<file path="config.mk">
export PLATFORM = ihp-sg13g2
export DESIGN_NAME = sent_tx_scheduler
export DESIGN_NICKNAME = d
export VERILOG_FILES = /design/src/rtl/sent_tx_scheduler.sv
export SDC_FILE = /design/constraint.sdc
export NUM_CORES = 1
export LEC_CHECK = 0
export BUFFER_PORTS_ARGS = -buffer_cell sg13g2_buf_1
export CAP_MARGIN = 20
export CELL_PAD_IN_SITES_DETAIL_PLACEMENT = 1
export CELL_PAD_IN_SITES_GLOBAL_PLACEMENT = 1
export CORE_UTILIZATION = 40
export DETAILED_ROUTE_END_ITERATION = 10
export PLACE_DENSITY = 0.78
export SYNTH_ARGS = -nofsm -noshare
export SYNTH_HDL_FRONTEND = slang
export SYNTH_SLANG_ARGS = --single-unit
</file>
<file path="constraint.sdc">
create_clock -name clk_tx -period 1.9 [get_ports clk_tx]
set_input_delay 0.19 -clock clk_tx [delete_from_list [all_inputs] [get_ports clk_tx]]
set_output_delay 0.19 -clock clk_tx [all_outputs]
set_load 0.05 [all_outputs]
</file>
<file path="src/rtl/sent_tx_scheduler.sv">
// SENT transmit frame sequencer: pulls fast-channel words from the TX FIFO, builds the status
// nibble with the streamed serial message bits, and hands one frame at a time to the encoder.
module sent_tx_scheduler #(
    parameter int         DATAWIDTH  = 12,
    parameter logic [1:0] STATUS_APP = 2'b00,
    parameter int         SHORT_LEN  = 16,
    parameter int         ENH_LEN    = 18
) (
    input  logic                 clk_tx,
    input  logic                 reset_tx,
    input  logic                 enable,
    input  logic                 channel_format,
    input  logic                 fifo_empty,
    output logic                 fifo_rd_en,
    input  logic [DATAWIDTH-1:0] fifo_rdata,
    input  logic                 msg_valid,
    input  logic [17:0]          msg_bit2,
    input  logic [17:0]          msg_bit3,
    output logic                 msg_ready,
    output logic                 frame_valid,
    input  logic                 enc_ready,
    output logic [DATAWIDTH-1:0] frame_data,
    output logic [3:0]           frame_status,
    input  logic                 frame_done,
    output logic                 stale_data,
    output logic                 msg_done
);

    localparam int IDXW = 5;
    localparam logic [IDXW-1:0] SHORT_LAST = IDXW'(SHORT_LEN - 1);
    localparam logic [IDXW-1:0] ENH_LAST   = IDXW'(ENH_LEN - 1);

    typedef enum logic [2:0] {
        S_IDLE,
        S_FETCH,
        S_WAIT_RD,
        S_ISSUE,
        S_WAIT_DONE
    } state_t;

    state_t               r_state;
    state_t               w_state_next;

    logic [DATAWIDTH-1:0] r_data;
    logic                 r_stale;
    logic                 r_msg_active;
    logic [IDXW-1:0]      r_idx;
    logic [IDXW-1:0]      r_last_idx;
    logic [17:0]          r_bit2;
    logic [17:0]          r_bit3;
    logic                 r_msg_done;

    logic                 w_rd_en;
    logic                 w_msg_ready;
    logic                 w_frame_valid;
    logic                 w_msg_load;
    logic                 w_frame_end;
    logic [1:0]           w_serial;

    always_ff @(posedge clk_tx or posedge reset_tx) begin
        if (reset_tx) begin
            r_state <= S_IDLE;
        end else begin
            r_state <= w_state_next;
        end
    end

    always_comb begin
        w_state_next  = r_state;
        w_rd_en       = 1'b0;
        w_msg_ready   = 1'b0;
        w_frame_valid = 1'b0;
        w_frame_end   = 1'b0;
        case (r_state)
            S_IDLE: begin
                if (enable) begin
                    w_state_next = S_FETCH;
                end
            end
            S_FETCH: begin
                w_msg_ready = !r_msg_active;
                // An empty FIFO skips the read and re-sends the held word.
                if (fifo_empty) begin
                    w_state_next = S_ISSUE;
                end else begin
                    w_rd_en      = 1'b1;
                    w_state_next = S_WAIT_RD;
                end
            end
            S_WAIT_RD: begin
                w_state_next = S_ISSUE;
            end
            S_ISSUE: begin
                w_frame_valid = 1'b1;
                if (enc_ready) begin
                    w_state_next = S_WAIT_DONE;
                end
            end
            S_WAIT_DONE: begin
                if (frame_done) begin
                    w_frame_end  = 1'b1;
                    w_state_next = enable ? S_FETCH : S_IDLE;
                end
            end
            default: begin
                w_state_next = S_IDLE;
            end
        endcase
    end

    assign w_msg_load = w_msg_ready && msg_valid;

    always_ff @(posedge clk_tx or posedge reset_tx) begin
        if (reset_tx) begin
            r_data       <= '0;
            r_stale      <= 1'b0;
            r_msg_active <= 1'b0;
            r_idx        <= '0;
            r_last_idx   <= '0;
            r_bit2       <= '0;
            r_bit3       <= '0;
            r_msg_done   <= 1'b0;
        end else begin
            r_msg_done <= 1'b0;

            if (r_state == S_FETCH && fifo_empty) begin
                r_stale <= 1'b1;
            end
            if (r_state == S_WAIT_RD) begin
                r_data  <= fifo_rdata;
                r_stale <= 1'b0;
            end

            if (w_msg_load) begin
                r_msg_active <= 1'b1;
                r_bit2       <= msg_bit2;
                r_bit3       <= msg_bit3;
                r_last_idx   <= channel_format ? ENH_LAST : SHORT_LAST;
                r_idx        <= '0;
            end else if (w_frame_end) begin
                // Stopping mid-message abandons it silently; the next run starts a fresh one.
                if (!enable) begin
                    r_msg_active <= 1'b0;
                    r_idx        <= '0;
                end else if (r_msg_active) begin
                    if (r_idx == r_last_idx) begin
                        r_msg_done   <= 1'b1;
                        r_msg_active <= 1'b0;
                        r_idx        <= '0;
                    end else begin
                        r_idx <= r_idx + IDXW'(1);
                    end
                end
            end
        end
    end

    assign w_serial     = r_msg_active ? {r_bit3[r_idx], r_bit2[r_idx]} : 2'b00;

    assign fifo_rd_en   = w_rd_en;
    assign msg_ready    = w_msg_ready;
    assign frame_valid  = w_frame_valid;
    assign frame_data   = r_data;
    assign frame_status = {w_serial, STATUS_APP};
    assign stale_data   = r_stale;
    assign msg_done     = r_msg_done;

endmodule

</file>
# ---- Word-level counts from Yosys, hierarchy flattened
# Index checks and enable logic that the tools add are counted.
dict set report op_classes {
  addsub 1
  n_mul 0
  div_mod_pow 0
  magnitude_cmp 1
  eq_ne 9
  n_shift 0
  muxes 35
  n_bitwise 0
  n_reduce_logical 8
}
# operator n
set op_table {}
lappend op_table {{5-bit 2-to-1 mux} 6}
lappend op_table {{1-bit 2-to-1 mux} 22}
lappend op_table {{3-bit case mux with 5 select lines} 1}
lappend op_table {{1-bit binary-select mux with 5-bit select} 2}
lappend op_table {{3-bit 2-to-1 mux} 3}
lappend op_table {{3-bit by 2-bit == test with 1-bit output (second input constant)} 2}
lappend op_table {{5-bit by 6-bit < comparator with 1-bit output (second input constant)} 1}
lappend op_table {{2-bit inequality test (second input constant)} 3}
lappend op_table {{5-bit by 1-bit adder with 5-bit output (second input constant)} 1}
lappend op_table {{5-bit == test} 1}
lappend op_table {{2-bit nonzero test} 2}
lappend op_table {{3-bit by 1-bit == test with 1-bit output (second input constant)} 1}
lappend op_table {{3-bit == test (second input constant)} 1}
lappend op_table {{3-bit logical NOT} 1}
lappend op_table {{3-bit by 1-bit inequality test with 1-bit output (second input constant)} 1}
lappend op_table {{3-bit AND reduction} 1}
lappend op_table {{1-bit logical AND} 2}
lappend op_table {{2-bit 2-to-1 mux} 1}
lappend op_table {{2-bit AND reduction} 1}
lappend op_table {{1-bit logical NOT} 1}
dict set report totals {
  regBits 64
  latch_bits 0
  mem_bits_rw 0
  rom_bits 0
  inputBits 56
  out_inout_bits 21
  memories 0
}

# ---- Logic depth before layout (Yosys ltp)
# Gate-level depths: netlist of the first run.
dict set report depth {
  depth_word 6
  depth_mapped 7
  ltp_nobuf 5
}

# ---- Worst setup path after synthesis of the first run
# No wires, ideal clock.
dict set report synth_path {
  kind {register -> register}
  start {reg r_state[0]}
  end {reg r_bit2[4]}
  t_arrival_ns 1.159
  required_time_ns 1.778
  slack_ns 0.619
  path_stages_with_launch 7
  n_path_buf 2
  period_less_slack_ns 1.281
  path_cell_list {dfrbpq_1 -> nand2b_1 -> nor3_2 -> and2_1 -> buf_2 -> buf_8 -> mux2_1}
}
dict set report synth_between {
  elab_chain_len 3
}
# item line
set synth_rtl {}
lappend synth_rtl {{from (decl)} 41} ;# state_t r_state;
lappend synth_rtl {{from (signal assigned)} 64} ;# r_state <= w_state_next;
lappend synth_rtl {{3-bit by 1-bit == test with 1-bit output} 74} ;# case (r_state)
lappend synth_rtl {{1-bit 2-to-1 mux} 74}
lappend synth_rtl {{net msg_ready} 19} ;# output logic msg_ready,
lappend synth_rtl {{1-bit logical AND} 111} ;# assign w_msg_load = w_msg_ready && msg_valid;
lappend synth_rtl {{to (signal assigned)} 136} ;# r_bit2 <= msg_bit2;
lappend synth_rtl {{to (decl)} 49} ;# logic [17:0] r_bit2;
# The timed path passes the listed nets, and every way through them passes these cells.
# A chain may end at the register's enable or synchronous reset.

# ---- Final worst setup path of the first run
dict set report layout_path {
  start {reg r_idx[2]}
  end {out frame_status[2]}
}
dict set report layout_between {
  elab_chain_len 3
}
# item line
set layout_rtl {}
lappend layout_rtl {{from (decl)} 47} ;# logic [IDXW-1:0] r_idx;
lappend layout_rtl {{from (signal assigned)} 151} ;# r_idx <= r_idx + IDXW'(1);
lappend layout_rtl {{1-bit binary-select mux with 5-bit select} 158} ;# assign w_serial = r_msg_active ? {r_bit3[r_idx], r_bit2[r_idx]} : 2'b00;
lappend layout_rtl {{1-bit 2-to-1 mux (not written as such)} 158}
lappend layout_rtl {{2-bit 2-to-1 mux} 158}
lappend layout_rtl {{to (decl)} 23} ;# output logic [3:0] frame_status,
# Every way passes these cells. The select of a mux whose other input is x is not followed.

==> qor.csv, run 1 <==
stage,metric,value,unit
outcome,status,"complete, but fails checks",
outcome,violations,max-fanout violations,
clock_network,ctsLongestPathBuffers,2,
drt,drt-pass1-iter-count,4,
logic_synthesis,synth_comb_area_leader,multiplexers,
floorplan,n_tap_cell,0,
drt,wl_metal3,5010,um
floorplan,ios,77,
placed_design,portBuffers,74,
global_route,antenna_found_initial,0,
sta,timing.final.crit_share,90.6,%
finish,area_growth,17.4,%
logic_synthesis,yosys.area.top_type,dfrbpq_1,
drt,drt_wl_total,10100,um
sta,final-hold-violation-count,0,
floorplan,die_x,151,um
logic_synthesis,synth_mux_area_share,24.5,%
logic_synthesis,yosysWarnings,1,
pwr,p_switching,1.28,mW
critical_path,start_kind,flop,
clock_network,root_buffer,buf_4,
clock_network,clkTransAtPathRegs,0.03,ns
global_route,grt_pass1_vias,2392,
critical_path,criticalPathCategory,reg -> out,
logic_synthesis,ys_ff_latch,62,
logic_synthesis,yosysTopAreaCellShare,56.5,%
logic_synthesis,synth_cell_types,33,
logic_synthesis,netlist_top_cells_count,"62 x dfrbpq_1, 60 x mux2_1, 12 x a21oi_1, 9 x o21ai_1, 8 x nand2_1",
sta,slew_headroom,89.7,%
logic_synthesis,yosysMostFrequentCell,dfrbpq_1,
placed_design,pre_cts_ws,0.509,ns
sta,finalSetupViolCount,0,
placed_design,hpwl,8090,um
drt,dr_wl_metal4,216,um
sta,finalClockSkew,0.00617,ns
drt,wl_per_cell,30.1,um
pwr,seq_power_share,54.9,%
global_route,grt_pass1_wl,15900,um
pwr,p_comb_share,25.6,%
placed_design,gp_congestion,0.587,
floorplan,fp.dieArea,0.0228,mm^2
drt,post-route-drc-count,0,
logic_synthesis,syn_inst,229,
logic_synthesis,seq_area_frac_synth,56.5,%
logic_synthesis,synthSimpleGateAreaFrac,9.52,%
sta,fin_ws,0.179,ns
pwr,internal-power,3.83,mW
critical_path,end_kind,output pin,
clock_network,cts_max_level,4,
logic_synthesis,synth-main-ff-cell,dfrbpq_1,
floorplan,die_h,151,um
finish,drive_above_1_share,6.27,%
finish,fillers,847,
pwr,vdd_drop_max,7.82,mV
clock_network,cts_made_buffers,17,
floorplan,start_util,41.1,%
logic_synthesis,yosys-top-cells-area,"dfrbpq_1 57%, mux2_1 20%, mux4_1 4.3%",
sta,worst_pin_slew,0.258,ns
clock_network,clk_latency,0.33,ns
sta,rsz0062_at_grt,no,
flow_run,drv_cap,0,
logic_synthesis,syn-mean-instance-area,23.5,um^2
sta,setup_tns,0,ns
clock_network,clock-sinks,62,
drt,wl_metal2,4870,um
drt,drt_iter0_markers,99,
pwr,powerDensity,810,mW/mm^2
clock_network,cts_tree,built,
critical_path,arrival,1.53,ns
finish,final_nets,391,
global_route,grt_usage,6.44,%
global_route,overflow,0,
drt,antenna_left,0,
logic_synthesis,synth_area,0.00537,mm^2
drt,vias_per_cell,6.15,
sta,finalMaxSlewViolations,0,
sta,fmax,581,MHz
global_route,grt_max_degree,17,
pwr,swShare,25.1,%
logic_synthesis,synth-compound-area-share,4.46,%
sta,drv_fanout,1,
critical_path,crit_required,1.71,ns
pwr,clkPwrFrac,19.5,%
floorplan,fp-row-count,30,
critical_path,crit_fanout,7,
pwr,p_leak,431,nW
finish,num_antenna_cells,0,
sta,period_needed,1.72,ns
drt,num_vias,2059,
logic_synthesis,yosys.area_share.xor_xnor,0.270,%
clock_network,postCtsSetupRepairBufs,0,
floorplan,coreArea,0.0131,mm^2
min_path,hold_class,in -> reg,
-- power by group through the flow --
stage	sequential [mW]	clock, mW	combinational, mW
after floorplan	2.95	0	0.874
after global placement	2.82	0	1.28
after detailed placement	2.83	0	1.31
after CTS	2.82	1.02	1.32
after global routing	2.87	1.08	1.42
final	2.81	0.995	1.31
-- metal layers --
layer   share of wire (%)  vias up  GRT usage, %
Metal5                  0        -             0
Metal4                2.1        0         0.345
Metal3                 50       18          11.6
Metal2                 48      953          14.2
Metal1                  -     1088             -
-- stage by stage --
step / instances / total power [mW] / cell area (um^2) / util [%] / hold WS, ns
after floorplan: 230 / 3.82 / 5380 / - / 0.262
after global placement: 315 / 4.10 / 5890 / 45.1 / 0.285
after detailed placement: 315 / 4.14 / 5890 / 45.1 / 0.287
after CTS: 334 / 5.16 / 6290 / 48.2 / 0.00696
after global routing: 335 / 5.37 / 6310 / 48.3 / 0.00762
final: 335 / 5.11 / 6310 / 48.3 / 0.0494
-- final cells by class --
| cell class | instances | area (um^2) | share of cell area, % |
|---|---|---|---|
| timing repair buffer | 101 | 742 | 11.8 |
| sequential | 62 | 3040 | 48.2 |
| clock buffer | 17 | 392 | 6.21 |
| tie | 2 | 14.5 | 0.230 |
| inverter | 5 | 27.2 | 0.432 |
| multi-input combinational | 146 | 2080 | 33.0 |
| clock inverter | 2 | 10.9 | 0.173 |
-- placed cells by master, fill, tap and decap left out, types with 2 or more instances in the layout --
master / instances
buf_1: 100
dfrbpq_1: 62
mux2_1: 60
buf_8: 16
a21oi_1: 12
o21ai_1: 9
nand2_1: 8
nand2b_1: 7
nand3_1: 7
inv_1: 7
nor3_1: 6
mux4_1: 6
nor2b_1: 5
and2_1: 4
nor2_1: 4
nand4_1: 3
and4_1: 2
a22oi_1: 2
tielo: 2
-- sequential cells by signal (all words and copies together), names as in the netlist --
| signal | cells |
|---|---|
| frame_data | 12 |
| msg_done | 1 |
| r_bit2 | 18 |
| r_bit3 | 18 |
| r_idx | 5 |
| r_last_idx | 3 |
| r_msg_active | 1 |
| r_state | 3 |
| stale_data | 1 |
-- logic make-up after synthesis --
group	count (synthesis)
other	1
buffers and inverters	20
XOR/XNOR	1
AO/OA/AOI/OAI	25
flip-flops	62
AND/OR/NAND/NOR	54
multiplexers	66
-- path summary, 6_finish.rpt --
check	from	to	slack (ns)	cells after the start
max in group asynchronous	reset_tx	r_bit3[7]	1.17	4
worst max register to register	r_idx[1]	r_idx[1]	0.50	7
min in group asynchronous	reset_tx	frame_data[3]	0.20	2
worst min register to register	r_last_idx[0]	r_last_idx[0]	0.30	1
worst min-delay path	msg_bit2[2]	r_bit2[2]	0.05	2
worst max-delay path	r_idx[2]	frame_status[2]	0.18	6
-- what timing repair did --
item | 4_1_cts | 5_1_grt
hold buffers | 0 | 1
hold endpoints to repair | 0 | 1
setup endpoints to repair | 0 | 0
resized for setup | 0 | 0
-- critical path, stage by stage, from the launching register on --
cell      delay [ns]
dfrbpq_1        0.25
buf_1           0.20
mux2_1          0.20
mux4_1          0.19
a22oi_1         0.10
o21ai_1         0.07
buf_1           0.19
(Power assumes the default switching activity.)
==> run 2, diff against run 1 <==
PLACE_DENSITY = default   (was 0.78)
PLACE_DENSITY_LB_ADDON = 0.3   (was default)
==> qor.csv, run 2 (synthesis gave the netlist of run 1 again) <==
stage,metric,value,unit,change
outcome,status,"complete, but fails checks",,
outcome,violations,max-fanout violations,,
pwr,swShare,24.9,%,-0.25 points
drt,drt_wl_total,9950,um,-1.4%
drt,vias_per_cell,6.07,,-1.3%
clock_network,ctsLongestPathBuffers,2,,unchanged
global_route,overflow,0,,unchanged
flow_run,drv_cap,0,,unchanged
min_path,hold_depth,2,,unchanged
floorplan,coreArea,0.0131,mm^2,unchanged
clock_network,root_buffer,buf_4,,
placed_design,gp_congestion,0.472,,-20%
sta,fmax,570,MHz,-1.9%
global_route,grt_pass1_vias,2281,,-4.6%
placed_design,hpwl,7840,um,-3.1%
global_route,grt_max_degree,17,,unchanged
floorplan,n_tap_cell,0,,unchanged
finish,layout_common_cells,"96 x buf_1, 62 x dfrbpq_1, 60 x mux2_1",,
pwr,internal-power,3.83,mW,about the same
clock_network,cts_resized,0,,unchanged
pwr,powerDensity,809,mW/mm^2,-0.17%
clock_network,clk_latency,0.33,ns,about the same
floorplan,start_util,41.1,%,unchanged
pwr,clkPwrFrac,19.5,%,about the same
floorplan,fp.dieArea,0.0228,mm^2,unchanged
pwr,p_comb_share,25.7,%,about the same
placed_design,portBuffers,74,,unchanged
critical_path,worstReg2RegStart,r_state[0],,
sta,finalClockSkew,0.00646,ns,+0.000283 ns
global_route,grt_pass1_wl,15300,um,-4.1%
floorplan,ios,77,,unchanged
sta,worst_pin_slew,0.289,ns,+0.0311 ns
critical_path,r2r_slack,0.50,ns,about the same
pwr,vdd_drop_max,5.23,mV,-33%
drt,wl_metal3,4180,um,-17%
sta,period_needed,1.75,ns,+0.0325 ns
clock_network,cts_made_buffers,17,,unchanged
drt,antenna_left,0,,unchanged
drt,num_vias,2020,,-1.9%
pwr,p_leak,431,nW,about the same
floorplan,fp-row-count,30,,unchanged
critical_path,crit_fanout,8,,+1
drt,wl_metal2,5680,um,+17%
sta,slew_headroom,88.5,%,-1.2 points
finish,num_antenna_cells,0,,unchanged
min_path,min-delay-start,msg_bit3[9],,
critical_path,end_kind,output pin,,
drt,drt_iter0_markers,117,,+18%
drt,wl_per_cell,29.9,um,-0.84%
pwr,p_switching,1.27,mW,-1.3%
floorplan,die_h,151,um,unchanged
floorplan,die_x,151,um,unchanged
critical_path,start_kind,flop,,
pwr,seq_power_share,54.8,%,about the same
sta,drv_fanout,1,,unchanged
drt,drt-pass1-iter-count,4,,unchanged
finish,layout_commonest_cell,buf_1,,
finish,fillers,842,,-0.59%
clock_network,clkTransAtPathRegs,0.03,ns,about the same
critical_path,arrival,1.56,ns,+0.03 ns
sta,timing.final.crit_share,92.3,%,+1.7 points
finish,post-route-util,48.2,%,-0.083 points
clock_network,cts_max_level,4,,unchanged
min_path,hold_path_end,r_bit3[9],,
global_route,antenna_found_initial,0,,unchanged
finish,final_nets,389,,-0.51%
drt,dr_wl_metal4,97,um,-55%
global_route,grt_usage,6.24,%,-0.20 points
sta,finalMaxSlewViolations,0,,unchanged
sta,final-hold-violation-count,0,,unchanged
critical_path,r2r_end,r_bit2[10],,
min_path,hold_class,in -> reg,,
drt,post-route-drc-count,0,,unchanged
critical_path,crit_required,1.71,ns,about the same
sta,finalSetupViolCount,0,,unchanged
clock_network,cts_tree,built,,
critical_path,rr_worst_depth,5,,-2
critical_path,crit_start,r_idx[2],,
sta,rsz0062_at_grt,no,,
critical_path,criticalPathCategory,reg -> out,,
sta,setup_tns,0,ns,unchanged
finish,drive_above_1_share,6.91,%,+0.64 points
finish,area_growth,17.2,%,
clock_network,clock-sinks,62,,unchanged
[run 2: cell types whose count changed in the layout (fill, tap and decap cells not counted), sizes merged]
cell / before / now
buf: 117 / 115
[run 2: worst max-delay path by stage]
stage / to / slack [ns]
after global routing: frame_status[2] / 0.002
after global placement: frame_status[3] / 0.51
after CTS: frame_status[2] / 0.11
final: frame_status[2] / 0.15
after detailed placement: r_bit2[12] / 0.47
after floorplan: frame_data[0] / 0.41
[run 2: layout make-up]
class,instances,area [um^2],share of cell area (%)
Inverter,5,27.2,0.432
Multi-Input combinational cell,146,2080,33.1
Tie cell,2,14.5,0.231
Sequential cell,62,3040,48.2
Clock buffer,17,392,6.22
Clock inverter,2,10.9,0.173
Timing Repair Buffer,99,731,11.6
[run 2: worst max-delay path: stages (launching register included)]
cell,delay (ns)
dfrbpq_1,0.28
buf_1,0.19
mux2_1,0.19
mux4_1,0.20
a22oi_1,0.09
o21ai_1,0.08
buf_1,0.19
[run 2: what timing repair did]
item	in CTS	in global routing
hold endpoints to repair	0	1
setup buffers	0	0
hold buffers	0	1
[run 2: stage by stage]
stage	std cells	setup WS (ns)	hold WS (ns)	cell area, um^2	power (mW)
finish	333	0.147	0.0477	6300	5.09
global route	333	0.00199	0.00350	6300	5.35
CTS	332	0.110	0.00622	6280	5.15
detailed placement	313	0.474	0.290	5880	4.13
global placement	313	0.511	0.287	5880	4.11
floorplan	230	0.415	0.262	5380	3.82
[run 2: power by group through the flow]
stage	logic, mW	registers, mW	clock network, mW
final	1.31	2.79	0.994
after global routing	1.42	2.85	1.08
after CTS	1.33	2.80	1.02
after detailed placement	1.32	2.81	0
after global placement	1.30	2.81	0
after floorplan	0.874	2.95	0
[run 2: metal layers]
layer	track usage, %	part of all wire, %	up-vias
Metal5	0	0	-
Metal4	0	0.97	0
Metal3	9.36	42	14
Metal2	16.4	57	919
Metal1	-	-	1087
==> run 3, diff against run 2 <==
--- a/config.mk
+++ b/config.mk
@@ -13,4 +13,5 @@
 export DETAILED_ROUTE_END_ITERATION = 10
 export PLACE_DENSITY_LB_ADDON = 0.3
+export SKIP_LAST_GASP = 1
 export SYNTH_ARGS = -nofsm -noshare
 export SYNTH_HDL_FRONTEND = slang
==> constraint.sdc (replaced) <==
create_clock -name clk_tx -period 1.9 [get_ports clk_tx]
set_input_delay 0.38 -clock clk_tx [delete_from_list [all_inputs] [get_ports clk_tx]]
set_output_delay 0.38 -clock clk_tx [all_outputs]
set_load 0.05 [all_outputs]
==> qor.csv, run 3 (synthesis gave the netlist of run 1 again) <==
stage,metric,value,unit,change
outcome,status,"complete, but fails checks",,
outcome,violations,max-fanout violations,,
placed_design,placed_cell_area,0.00590,mm^2,+0.46%
floorplan,coreArea,0.0131,mm^2,unchanged
critical_path,worstReg2RegStart,r_idx[0],,
finish,layout_commonest_cell,buf_1,,
placed_design,pre_cts_ws,0.322,ns,-0.153 ns
clock_network,cts_max_level,4,,unchanged
placed_design,gp_congestion,0.470,,-0.53%
global_route,grt_pass1_wl,15300,um,about the same
drt,wl_per_cell,29.4,um,-1.5%
drt,drt_iter0_markers,80,,-32%
floorplan,die_x,151,um,unchanged
global_route,grt_usage,6.23,%,about the same
global_route,grt_pass1_vias,2333,,+2.3%
critical_path,cpMaxStageDelayCell,mux4_1,,
min_path,hold_depth,2,,unchanged
finish,num_antenna_cells,0,,unchanged
finish,final_cell_area,0.00632,mm^2,+0.32%
pwr,vdd_drop_max,7.35,mV,+41%
floorplan,start_util,41.1,%,unchanged
critical_path,start_kind,flop,,
drt,drt-pass1-iter-count,4,,unchanged
sta,drv_fanout,1,,unchanged
critical_path,crit_required,1.52,ns,-0.19 ns
critical_path,crit_chain,"buf_2, mux4_1, a22oi_1, o21ai_1, buf_1",,
finish,multi_input_area,0.00208,mm^2,unchanged
drt,drt_wl_total,9740,um,-2.1%
critical_path,r2r_slack,0.48,ns,-0.02 ns
clock_network,clk_latency,0.33,ns,about the same
sta,final-hold-violation-count,0,,unchanged
pwr,p_comb_share,26.0,%,+0.3 points
critical_path,crit_buf_inv,2,,unchanged
finish,regArea,0.00304,mm^2,about the same
finish,final_nets,387,,-0.51%
flow_run,drv_cap,0,,unchanged
min_path,hold_path_end,r_last_idx[3],,
sta,worst_pin_slew,0.240,ns,-0.0488 ns
placed_design,portBuffers,74,,unchanged
floorplan,ios,77,,unchanged
critical_path,cpPeakStageDelay,0.26,ns,-0.02 ns
finish,layout_common_cells,"91 x buf_1, 61 x dfrbpq_1, 60 x mux2_1",,
drt,num_vias,2003,,-0.84%
critical_path,r2r_end,r_idx[1],,
floorplan,die_h,151,um,unchanged
drt,antenna_left,0,,unchanged
pwr,internal-power,3.85,mW,+0.58%
clock_network,root_buffer,buf_4,,
sta,finalSetupViolCount,0,,unchanged
sta,rsz0062_at_grt,no,,
global_route,grt_max_degree,17,,unchanged
sta,period_needed,1.78,ns,+0.0272 ns
critical_path,crit_fanout,7,,-1
critical_path,rr_worst_depth,7,,+2
sta,fin_ws,0.119,ns,-0.0272 ns
min_path,min-delay-start,channel_format,,
critical_path,critical_path.top_delay_family,buffers and inverters,,
min_path,hold_class,in -> reg,,
drt,post-route-drc-count,0,,unchanged
pwr,swShare,24.8,%,-0.12 points
drt,vias_per_cell,6.05,,-0.24%
clock_network,clkTransAtPathRegs,0.03,ns,about the same
floorplan,fp-row-count,30,,unchanged
sta,finalMaxSlewViolations,0,,unchanged
pwr,p_switching,1.27,mW,about the same
sta,finalClockSkew,0.00388,ns,-0.00258 ns
critical_path,end_kind,output pin,,
pwr,clkPwrFrac,19.6,%,about the same
sta,timing.final.crit_share,93.7,%,+1.4 points
sta,whs,0.193,ns,+0.145 ns
placed_design,dp_cells,312,,-0.32%
clock_network,hold_buffers,0,,unchanged
pwr,p_leak,433,nW,+0.45%
clock_network,cts_tree,built,,
finish,area_growth,17.5,%,
critical_path,criticalPathCategory,reg -> out,,
pwr,seq_power_share,54.4,%,-0.4 points
finish,fillers,842,,unchanged
finish,drive_above_1_share,8.46,%,+1.6 points
sta,slew_headroom,90.4,%,+1.9 points
clock_network,clock-sinks,62,,unchanged
pwr,powerDensity,810,mW/mm^2,+0.10%
sta,fmax,562,MHz,-1.5%
critical_path,arrival,1.40,ns,-0.16 ns
global_route,antenna_found_initial,0,,unchanged
clock_network,cts_made_buffers,17,,unchanged
clock_network,postCtsSetupRepairBufs,0,,unchanged
floorplan,n_tap_cell,0,,unchanged
finish,final_cells,331,,-0.60%
global_route,overflow,0,,unchanged
placed_design,hpwl,7650,um,-2.3%
floorplan,fp.dieArea,0.0228,mm^2,unchanged
clock_network,ctsLongestPathBuffers,2,,unchanged
sta,setup_tns,0,ns,unchanged
-- run 3: changes by cell type in the layout (fill, tap and decap cells not counted) --
cell | previous run | this run
dfrbpq_2 | 0 | 1
buf_2 | 2 | 3
dfrbpq_1 | 62 | 61
buf_1 | 96 | 91
buf_4 | 1 | 2
buf_8 | 16 | 18
dlygate4sd3_1 | 1 | 0
-- run 3: timing repair --
action	CTS	global route
endpoints found under the setup margin	1	1
pin swaps	0	0
resized for setup	1	2
-- run 3: final cells by class --
cell class	instances	share of cell area (%)
Inverter	5	0.431
Timing Repair Buffer	97	11.9
Clock buffer	17	6.21
Tie cell	2	0.230
Multi-Input combinational cell	146	33.0
Clock inverter	2	0.172
Sequential cell	62	48.1
-- run 3: worst register-to-register path, delay by kind of cell (launching register included) --
| kind | cells | stage delay (ns) |
|---|---|---|
| compound gates | 3 | 0.43 |
| flops | 1 | 0.23 |
| simple gates | 2 | 0.24 |
| buf+inv | 2 | 0.39 |
-- run 3: how the worst max path moves through the flow --
stage             start               to  slack [ns]  cells past startpoint
2_1_floorplan  reset_tx    frame_data[0]        0.22                      1
3_3_place_gp   r_idx[2]  frame_status[2]        0.37                      6
3_5_place_dp   r_idx[2]  frame_status[2]        0.32                      6
4_1_cts        r_idx[2]  frame_status[2]        0.01                      6
5_1_grt        r_idx[0]  frame_status[2]        0.01                      6
6_report       r_idx[0]  frame_status[3]        0.12                      5
-- run 3: per-stage QoR --
stage	util [%]	power (mW)
global placement	45.2	4.13
finish	48.3	5.11
CTS	48.3	5.17
floorplan	-	3.82
global route	48.3	5.38
detailed placement	45.2	4.15
-- run 3: power by group through the flow --
stage          logic, mW  registers (mW)  clock network [mW]
6_report            1.33            2.78                1.00
5_1_grt             1.44            2.84                1.09
3_3_place_gp        1.32            2.81                   0
2_1_floorplan      0.874            2.95                   0
3_5_place_dp        1.34            2.81                   0
4_1_cts             1.35            2.79                1.02
-- run 3: layer usage --
layer	routed length (um)	up-vias	part of all wire (%)	global-route usage (%)
Metal1	-	1082	-	-
Metal2	5640	909	58	16.0
Metal3	4060	12	42	9.66
Metal4	34	0	0.35	0
Metal5	0	-	0	0
